$ cat config.mk
export PLATFORM = ihp-sg13g2
export DESIGN_NAME = serial_magnitude_comparator
export DESIGN_NICKNAME = d
export VERILOG_FILES = /design/src/rtl/serial_magnitude_comparator.sv
export SDC_FILE = /design/constraint.sdc
export NUM_CORES = 1
export LEC_CHECK = 0
export BUFFER_PORTS_ARGS = -buffer_cell sg13g2_buf_4
export CORE_MARGIN = 25
export CORE_UTILIZATION = 35
export DETAILED_ROUTE_END_ITERATION = 8
export GPL_ROUTABILITY_DRIVEN = 1
export PLACE_DENSITY = 0.53
export SYNTH_ARGS = -nofsm -noshare
export SYNTH_HDL_FRONTEND = slang
export SYNTH_SLANG_ARGS = --single-unit
export TNS_END_PERCENT = 50
$ cat constraint.sdc
create_clock -name clk -period 0.85 [get_ports clk]
set_clock_uncertainty 0.1 [all_clocks]
set_input_delay 0.0425 -clock clk [delete_from_list [all_inputs] [get_ports clk]]
set_output_delay 0.0425 -clock clk [all_outputs]
set_load 0.05 [all_outputs]
$ cat src/rtl/serial_magnitude_comparator.sv
// Bit-serial unsigned magnitude comparator: shifts two latched words out MSB-first
// and folds each bit pair into a registered greater/equal state.
module serial_magnitude_comparator #(
    parameter int WIDTH      = 8,
    parameter bit EARLY_EXIT = 1'b0,
    localparam int IW        = $clog2(WIDTH + 1)
) (
    input  logic             clk,
    input  logic             reset,
    input  logic             start,
    input  logic [WIDTH-1:0] a,
    input  logic [WIDTH-1:0] b,
    output logic             busy,
    output logic             done,
    output logic             greater_than,
    output logic             equal,
    output logic             less_than,
    output logic             x_bit,
    output logic             y_bit,
    output logic             bit_valid,
    output logic [IW-1:0]    bit_index
);

    // state | meaning
    // IDLE  | waiting for start; results hold the last compare
    // SHIFT | one bit pair per cycle folded into gt/eq
    // DONE  | one-cycle done pulse with results valid
    typedef enum logic [1:0] {IDLE, SHIFT, DONE} state_t;

    state_t           state;
    logic [WIDTH-1:0] sa;
    logic [WIDTH-1:0] sb;
    logic             gt;
    logic             eq;
    logic [IW-1:0]    cnt;
    logic             in_shift;
    logic             diff;
    logic             gt_next;
    logic             eq_next;
    logic             last;

    assign in_shift = (state == SHIFT);

    always_comb begin
        busy      = (state != IDLE);
        done      = (state == DONE);
        bit_valid = in_shift;
        x_bit     = in_shift & sa[WIDTH-1];
        y_bit     = in_shift & sb[WIDTH-1];
        bit_index = in_shift ? cnt : '0;
    end

    // One stage of the comparator cascade, evaluated on the current bit pair.
    assign diff    = sa[WIDTH-1] ^ sb[WIDTH-1];
    assign gt_next = gt | (eq & sa[WIDTH-1] & ~sb[WIDTH-1]);
    assign eq_next = eq & ~diff;
    assign last    = (cnt == '0) || (EARLY_EXIT && eq && diff);

    always_ff @(posedge clk) begin
        if (reset) begin
            state        <= IDLE;
            sa           <= '0;
            sb           <= '0;
            gt           <= 1'b0;
            eq           <= 1'b0;
            cnt          <= '0;
            greater_than <= 1'b0;
            equal        <= 1'b0;
            less_than    <= 1'b0;
        end else begin
            case (state)
                IDLE: begin
                    if (start) begin
                        sa    <= a;
                        sb    <= b;
                        gt    <= 1'b0;
                        eq    <= 1'b1;
                        cnt   <= IW'(WIDTH - 1);
                        state <= SHIFT;
                    end
                end
                SHIFT: begin
                    gt  <= gt_next;
                    eq  <= eq_next;
                    sa  <= sa << 1;
                    sb  <= sb << 1;
                    cnt <= cnt - 1'b1;
                    if (last) begin
                        // Results are captured on entry so they line up with done.
                        greater_than <= gt_next;
                        equal        <= eq_next;
                        less_than    <= ~gt_next & ~eq_next;
                        state        <= DONE;
                    end
                end
                DONE:    state <= IDLE;
                default: state <= IDLE;
            endcase
        end
    end

endmodule

==> results.cfg, run 1 <==
[die]
core_area_mm2 = 0.00711
rows = 22
die_area_mm2 = 0.0186
fp.dieH_um = 136
start_util_pct = 36.7
tap_cells = 0
ios = 31
die_w_um = 136

[timing]
whs_ns = 0.112
fin_ws_ns = -0.201
rsz0062_at_grt = true
tns_ns = -5.09
period_share_pct = 124
fmax_ghz = 0.951
fin_crit_ns = 1.05
hold_viol_final = 0
setup_viol = 35
drv_fanout = 0
tightest_slew_ns = 0.172
slew_headroom_pct = 93.1
drv_slew = 0

[clock_network]
htreeDepth = 2
root_buffer = buf_4
clk_pin_slew_ns = 0.05
cts_tree = built
clk_path_buf_depth = 2
clk_latency_ns = 0.20
clock_sinks = 27
cts_inserted_buffers = 5

[yosys]
synth_top_area_cell = dfrbpq_1
netlist_area_mm2 = 0.00261
syn_inst = 158
avgSynthCellArea_um2 = 16.5
ys_warn_count = 1
ys_seq_elements = 27
yosysTopAreaCellShare_pct = 50.7
synth.area.top_cells = dfrbpq_1, a21oi_1, a221oi_1
ys_seq_area_share_pct = 50.7
ys_types = 27

[placement]
placed_area_mm2 = 0.00342
io_buffer_count = 30
dp_cells = 239
dp.final_hpwl_um = 4200
place.gp.congestion = 0.463

[status]
failed_checks = setup timing
status = finished with violations

[detailed_routing]
drc = 0
wl_metal4_um = 192
wl_metal3_um = 2130
vias = 1433
antenna_left = 0
viasPerCell = 5.06
routedWlPerCell_um = 20.2
drtIter0Drc = 92
top_layer = Metal4
wl_um = 5710
dr.pass1.iters = 4
wl_metal2_um = 3390

[worst_setup_path]
rr_worst_depth = 7
endpoint = sa[5]
cp_slowest_cell = dfrbpq_2
crit_type = flop to flop
cp.required_ns = 0.80
critPathLaunchType = flop
r2r_start = state[0]
path_max_fanout = 6
path_cells = buf_1 -> nand2b_2 -> inv_4 -> buf_2 -> buf_8 -> a21oi_1 -> a221oi_1
end_kind = flop
r2r_end = sa[5]
max_stage_delay_ns = 0.20
rrSetupSlack_ns = -0.20
crit_start = state[0]
crit_arrival_ns = 1.01

[power_and_ir_drop]
power.leakage_nw = 217
irDropWorstVdd_mv = 8.16
powerDensity_mw_per_mm2 = 767
finalPower_w = 0.00325

[final_layout]
fill_cells = 376
syn_to_final_growth_pct = 62.2
multi_input_area_mm2 = 0.00102
diodes = 0
final_cells = 283
drive_above_1_share_pct = 31.1
final_net_count = 302
regArea_mm2 = 0.00133
fin_area_mm2 = 0.00423

[grt]
grt_use_total_pct = 4.22
grt_pass1_vias = 1390
grt_max_degree = 9
grt_pass1_wl_um = 8650
gr-total-overflow = 0
antenna_found_initial = 0

[job]
cap_violations = 0

[min_path]
holdCritPathClass = input port to flop
cell type report:
type / count / area share (%)
clock inverter: 1 / 0.129
multi-input combinational: 97 / 24.2
inverter: 22 / 3.04
timing repair buffer: 103 / 34.8
tie: 27 / 4.63
sequential: 27 / 31.3
clock buffer: 6 / 1.89
registers in the layout, summed over array words and instances (netlist names):
register      flops
equal             1
greater_than      1
gt                1
sb                8
cnt               4
eq                1
sa                8
state             2
less_than         1
kinds of logic (layout without fill, tap and decap cells):
| family | after synthesis | in the layout | synth area share (%) |
|---|---|---|---|
| compound gates | 47 | 47 | 19.4 |
| xor+xnor | 1 | 1 | 0.556 |
| buf+inv | 33 | 132 | 12.2 |
| flops | 27 | 27 | 50.7 |
| mux | 1 | 1 | 0.695 |
| other cells | 1 | 27 | 0.278 |
| simple gates | 48 | 48 | 16.1 |
layout by cell type, fill, tap and decap left out, types with 3 or more instances in the layout:
| cell | n |
|---|---|
| buf_1 | 28 |
| a21oi_1 | 16 |
| buf_4 | 30 |
| nor2_1 | 5 |
| nand2_1 | 18 |
| inv_1 | 20 |
| dfrbpq_1 | 25 |
| buf_2 | 16 |
| buf_16 | 3 |
| a221oi_1 | 14 |
| o21ai_1 | 7 |
| nor2_2 | 3 |
| tiehi | 27 |
| nand3_1 | 5 |
| buf_8 | 15 |
| a21oi_2 | 8 |
| and2_1 | 3 |
| dlygate4sd3_1 | 17 |
worst max-delay path: cells and delay by family (launching register included):
kind | cells | cell delay (ns)
compound gates | 2 | 0.20
buf+inv | 4 | 0.32
flops | 1 | 0.20
simple gates | 1 | 0.08
power by group:
group          total [W]  switching [W]  internal, W
registers        0.00191      0.0000462      0.00186
clock network   0.000520       0.000285     0.000235
logic           0.000815       0.000365     0.000451
metrics by stage:
| step | utilization (%) | worst slack (ns) |
|---|---|---|
| 2_1_floorplan | - | -0.172 |
| 3_3_place_gp | 48.1 | -0.148 |
| 3_5_place_dp | 48.1 | -0.182 |
| 4_1_cts | 57.4 | -0.214 |
| 5_1_grt | 59.6 | -0.260 |
| 6_report | 59.6 | -0.201 |
worst min-delay path by stage:
stage / from / slack [ns] / end / cells after the start
floorplan: b[1] / 0.05 / sb[1] / 2
global placement: reset / 0.11 / sa[5] / 2
detailed placement: reset / 0.11 / sa[6] / 2
CTS: start / 0.10 / eq / 5
global route: start / 0.13 / eq / 5
finish: start / 0.11 / eq / 5
routing by layer:
| layer | vias up | GRT usage, % |
|---|---|---|
| Metal1 | 787 | - |
| Metal2 | 612 | 11.4 |
| Metal3 | 34 | 6.14 |
| Metal4 | 0 | 0 |
| Metal5 | - | 0 |
repair_timing:
action | in CTS | in global routing
hold buffers | 17 | 0
endpoints found under the setup margin | 34 | 35
gates resized for setup | 30 | 17
pin swaps | 12 | 16
setup buffers | 12 | 9
hold endpoints to repair | 16 | 0
Yosys cell counts:
cell type  number
nor2b_2         1
and2_1          4
inv_1          21
a22oi_1         2
inv_4           1
nand2_1        20
dfrbpq_1       27
buf_2           1
nand3b_1        1
o21ai_1         7
nand3_1         5
or3_1           1
buf_1           2
nor2b_1         1
buf_4           2
tiehi           1
xnor2_1         1
nand2b_1        1
nor2_1          8
a221oi_1       14
a21oi_1        24
nor3_2          2
nand2b_2        1
mux2_1          1
buf_8           6
nor3_1          2
or3_2           1
Note: power is estimated with default switching activity, not from simulation.
==> run 2, diff against run 1 <==
--- a/config.mk
+++ b/config.mk
@@ -5,11 +5,11 @@
 export SDC_FILE = /design/constraint.sdc
 export NUM_CORES = 1
 export LEC_CHECK = 0
+export ABC_AREA = 1
 export BUFFER_PORTS_ARGS = -buffer_cell sg13g2_buf_4
 export CORE_MARGIN = 25
 export CORE_UTILIZATION = 35
 export DETAILED_ROUTE_END_ITERATION = 8
-export GPL_ROUTABILITY_DRIVEN = 1
 export PLACE_DENSITY = 0.53
 export SYNTH_ARGS = -nofsm -noshare
 export SYNTH_HDL_FRONTEND = slang
==> results.cfg, run 2 <==
[status]
status = finished with violations
failed_checks = setup timing

[timing]
rsz0062_at_grt = true
slew_headroom_pct = 92.9
tns_ns = -4.16
fin_ws_ns = -0.162
fin_crit_ns = 1.01
setup_viol = 35
fmax_ghz = 0.988
tightest_slew_ns = 0.178
period_share_pct = 119
hold_viol_final = 0
drv_fanout = 0
drv_slew = 0

[die]
start_util_pct = 36.5
fp.dieH_um = 136
die_w_um = 136
die_area_mm2 = 0.0186
rows = 22
ios = 31
tap_cells = 0
core_area_mm2 = 0.00715

[detailed_routing]
wl_metal2_um = 3280
vias = 1444
dr.pass1.iters = 4
wl_metal4_um = 68
wl_metal3_um = 2370
antenna_left = 0
drc = 0
drtIter0Drc = 69
viasPerCell = 4.80
wl_um = 5720
routedWlPerCell_um = 19.0

[yosys]
yosysTopAreaCellShare_pct = 50.7
avgSynthCellArea_um2 = 15.4
ys_warn_count = 1
synth.area.top_cells = dfrbpq_1, a21oi_1, nor2b_1
ys_seq_area_share_pct = 50.7
ys_types = 20
yosysMostFrequentCell = a21oi_1
syn_inst = 170
yosys-top-cells-count = a21oi_1, dfrbpq_1, nor2b_1, nand2_1, o21ai_1
synth_ff_type = dfrbpq_1
netlist_area_mm2 = 0.00261
ys_seq_elements = 27
synth_top_area_cell = dfrbpq_1

[worst_setup_path]
crit_type = flop to output port
end_kind = output port
cp.required_ns = 0.71
crit_arrival_ns = 0.87
path_max_fanout = 5
critPathLaunchType = flop

[final_layout]
final_cells = 301
drive_above_1_share_pct = 31.2
reg_top3 = sa (8), sb (8), cnt (4)
fill_cells = 383
utilization_pct = 61.0
diodes = 0
syn_to_final_growth_pct = 67.1
final_net_count = 319
layout.cells.most_common = buf_1
layout_common_cells = buf_1, a21oi_1, buf_4, tiehi, dfrbpq_1

[grt]
grt_pass1_vias = 1476
grt_use_total_pct = 4.21
gr-total-overflow = 0
grt_pass1_wl_um = 8720
grt_max_degree = 9
antenna_found_initial = 0

[min_path]
holdCritPathClass = input port to flop

[clock_network]
clock_sinks = 27
clk_path_buf_depth = 2
root_buffer = buf_4
clk_latency_ns = 0.20
clk_pin_slew_ns = 0.05
cts_inserted_buffers = 5
cts_tree = built
htreeDepth = 2

[power_and_ir_drop]
finalPower_w = 0.00338
irDropWorstVdd_mv = 8.28
p_seq_share_pct = 57.0
p_sw_w = 0.000741
p_clk_share_pct = 15.7
internal_power_w = 0.00264
sw_frac_of_total_pct = 21.9
power_frac_comb_pct = 27.3
powerDensity_mw_per_mm2 = 776
power.leakage_nw = 212

[placement]
preCtsSetupSlack_ns = -0.124
place.gp.congestion = 0.495
dp.final_hpwl_um = 4180
io_buffer_count = 30
dp_cells = 259

[job]
cap_violations = 0
==> run 2: cell families after synthesis <==
group / Yosys count / synth area share (%)
other: 1 / 0.278
DFF: 27 / 50.7
AOI/OAI and AO/OA: 57 / 20.2
and+or+nand+nor: 61 / 19.5
buffers and inverters: 24 / 9.38
==> run 2: critical path: stages (launching register included) <==
cell and delay (ns):
dfrbpq_2 0.21, inv_2 0.04, nand2_2 0.08, buf_8 0.10
buf_1 0.08, nor2_2 0.06, buf_8 0.10
==> run 2: path summary, 6_finish.rpt <==
| check | endpoint | slack (ns) | cells after the start | start |
|---|---|---|---|---|
| hold / removal | sb[0] | 0.05 | 4 | start |
| setup reg to reg | sb[3] | -0.15 | 8 | state[1] |
| setup / recovery | bit_index[2] | -0.16 | 6 | state[1] |
| hold reg to reg | sa[0] | 0.22 | 2 | sa[0] |
==> run 2: metal layers <==
layer	vias up	share of wire, %	GRT usage [%]
Metal1	817	-	-
Metal2	609	57	10.8
Metal3	18	41	6.53
Metal4	0	1.2	0
Metal5	-	0	0
==> run 2: cell type report <==
type	instances	area, µm²	share of cell area [%]
Clock inverter	1	5.44	0.125
Clock buffer	7	87.1	2.00
Tie cell	27	196	4.49
Multi-Input combinational cell	118	1140	26.0
Sequential cell	27	1330	30.4
Timing Repair Buffer	106	1520	34.7
Inverter	15	96.2	2.20
==> run 2: power by group through the flow <==
stage	Clock [W]	Sequential, W	Combinational [W]
6_report	0.000533	0.00193	0.000923
2_1_floorplan	0	0.00196	0.000396
4_1_cts	0.000546	0.00193	0.000837
3_3_place_gp	0	0.00195	0.000640
5_1_grt	0.000602	0.00194	0.00100
3_5_place_dp	0	0.00195	0.000648
==> run 2: per-stage QoR <==
step                      hold slack [ns]  instance area [µm²]
after floorplan                    0.0585                 2820
after global placement             0.0784                 3500
after detailed placement           0.0833                 3500
after CTS                          0.0416                 4180
after global routing               0.0510                 4360
final                              0.0485                 4360
==> run 2: what timing repair did <==
action                                  4_1_cts  5_1_grt
gates resized for setup                      33       21
pin swaps                                    11       10
setup buffers                                11        6
hold buffers                                 17        0
endpoints found under the setup margin       34       36
hold endpoints to repair                     21        0
==> run 3, diff against run 2 <==
--- a/config.mk
+++ b/config.mk
@@ -7,10 +7,12 @@
 export LEC_CHECK = 0
 export ABC_AREA = 1
 export BUFFER_PORTS_ARGS = -buffer_cell sg13g2_buf_4
+export CELL_PAD_IN_SITES_DETAIL_PLACEMENT = 1
+export CELL_PAD_IN_SITES_GLOBAL_PLACEMENT = 1
 export CORE_MARGIN = 25
 export CORE_UTILIZATION = 35
 export DETAILED_ROUTE_END_ITERATION = 8
-export PLACE_DENSITY = 0.53
+export PLACE_DENSITY = 0.66
 export SYNTH_ARGS = -nofsm -noshare
 export SYNTH_HDL_FRONTEND = slang
 export SYNTH_SLANG_ARGS = --single-unit
==> results.cfg, run 3 (synthesis gave the netlist of run 2 again) <==
[detailed_routing]
routedWlPerCell_um = 21.1
top_layer = Metal4
wl_metal4_um = 118
wl_metal2_um = 3590
drtIter0Drc = 58
vias = 1449
drc = 0
antenna_left = 0
wl_metal3_um = 2550
viasPerCell = 4.88
wl_um = 6260
dr.pass1.iters = 4

[timing]
fin_crit_ns = 1.01
tightest_slew_ns = 0.141
hold_viol_final = 0
period_share_pct = 119
setup_viol = 36
fmax_ghz = 0.986
whs_ns = 0.0305
drv_fanout = 0
fin_ws_ns = -0.164
slew_headroom_pct = 94.4
drv_slew = 0
rsz0062_at_grt = true

[power_and_ir_drop]
irDropWorstVdd_mv = 5.60
powerDensity_mw_per_mm2 = 786
power.leakage_nw = 186

[final_layout]
layout_common_cells = a21oi_1, buf_4, buf_1, tiehi, dfrbpq_1
layout.cells.most_common = a21oi_1
syn_to_final_growth_pct = 62.3
reg_top3 = sa (8), sb (8), cnt (4)
diodes = 0
final_net_count = 315
fill_cells = 494
regArea_mm2 = 0.00133
multi_input_area_mm2 = 0.00112
drive_above_1_share_pct = 30.6
utilization_pct = 59.3

[die]
die_w_um = 136
core_area_mm2 = 0.00715
start_util_pct = 36.5
tap_cells = 0
ios = 31
fp.dieH_um = 136
rows = 22
die_area_mm2 = 0.0186

[grt]
gr-total-overflow = 0
grt_pass1_wl_um = 9860
grt_pass1_vias = 1632
grt_max_degree = 9
grt_use_total_pct = 4.74
antenna_found_initial = 0

[placement]
place.gp.congestion = 0.494
dp.final_hpwl_um = 4730
io_buffer_count = 30

[status]
failed_checks = setup timing
status = finished with violations

[worst_setup_path]
path_max_fanout = 3
cp.required_ns = 0.71
crit_type = flop to output port
critPathLaunchType = flop
crit_arrival_ns = 0.87
end_kind = output port

[clock_network]
clk_latency_ns = 0.20
cts_inserted_buffers = 5
htreeDepth = 2
clk_pin_slew_ns = 0.05
cts_tree = built
root_buffer = buf_4
clk_path_buf_depth = 2
clock_sinks = 27

[job]
cap_violations = 0

[min_path]
holdCritPathClass = input port to flop
run 3: cell types whose count changed in the layout (fill, tap and decap cells not counted), sizes merged:
cell         change
buf              -5
dlygate4sd3      +1
run 3: worst paths after layout:
kind	startpoint	end	slack [ns]	cells past startpoint
setup / recovery	state[0]	busy	-0.16	6
hold / removal	reset	state[0]	0.03	4
setup reg to reg	state[1]	less_than	-0.15	6
hold reg to reg	sb[0]	sb[0]	0.23	2
run 3: routing by layer:
layer | track usage (%) | vias to the layer above
Metal4 | 0.152 | 0
Metal5 | 0 | -
Metal2 | 12.3 | 625
Metal3 | 7.16 | 16
Metal1 | - | 808
run 3: worst max-delay path: stages, from the launching register on:
cell and delay, ns:
dfrbpq_2 0.22, buf_1 0.11, nor2_2 0.05, buf_2 0.08, buf_1 0.06, inv_1 0.03
buf_4 0.12
run 3: final cells by class:
cell class	instances	share of cell area (%)
timing repair buffer	102	33.2
sequential	27	31.3
inverter	15	2.27
clock inverter	1	0.128
multi-input combinational	118	26.4
clock buffer	7	2.06
tie	27	4.63
run 3: per-stage QoR:
step,instance area [µm²],worst slack (ns),TNS (ns),cells,total power [W]
2_1_floorplan,2820,-0.195,-1.27,196,0.00236
3_3_place_gp,3460,-0.0911,-1.51,261,0.00257
3_5_place_dp,3460,-0.140,-2.56,261,0.00259
4_1_cts,4130,-0.177,-4.17,294,0.00330
5_1_grt,4240,-0.241,-6.33,297,0.00348
6_report,4240,-0.164,-3.86,297,0.00333
run 3: power by group:
part / switching (W) / internal, W
combinational: 0.000401 / 0.000466
clock: 0.000282 / 0.000248
sequential: 0.0000550 / 0.00188
total: 0.000738 / 0.00259
run 3: repair_timing:
| item | in CTS | in global routing |
|---|---|---|
| endpoints found under the hold margin | 18 | 0 |
| setup buffers | 7 | 3 |
| gates resized for setup | 34 | 18 |
| pin swaps | 3 | 14 |
| endpoints found under the setup margin | 36 | 36 |
| hold buffers | 18 | 0 |
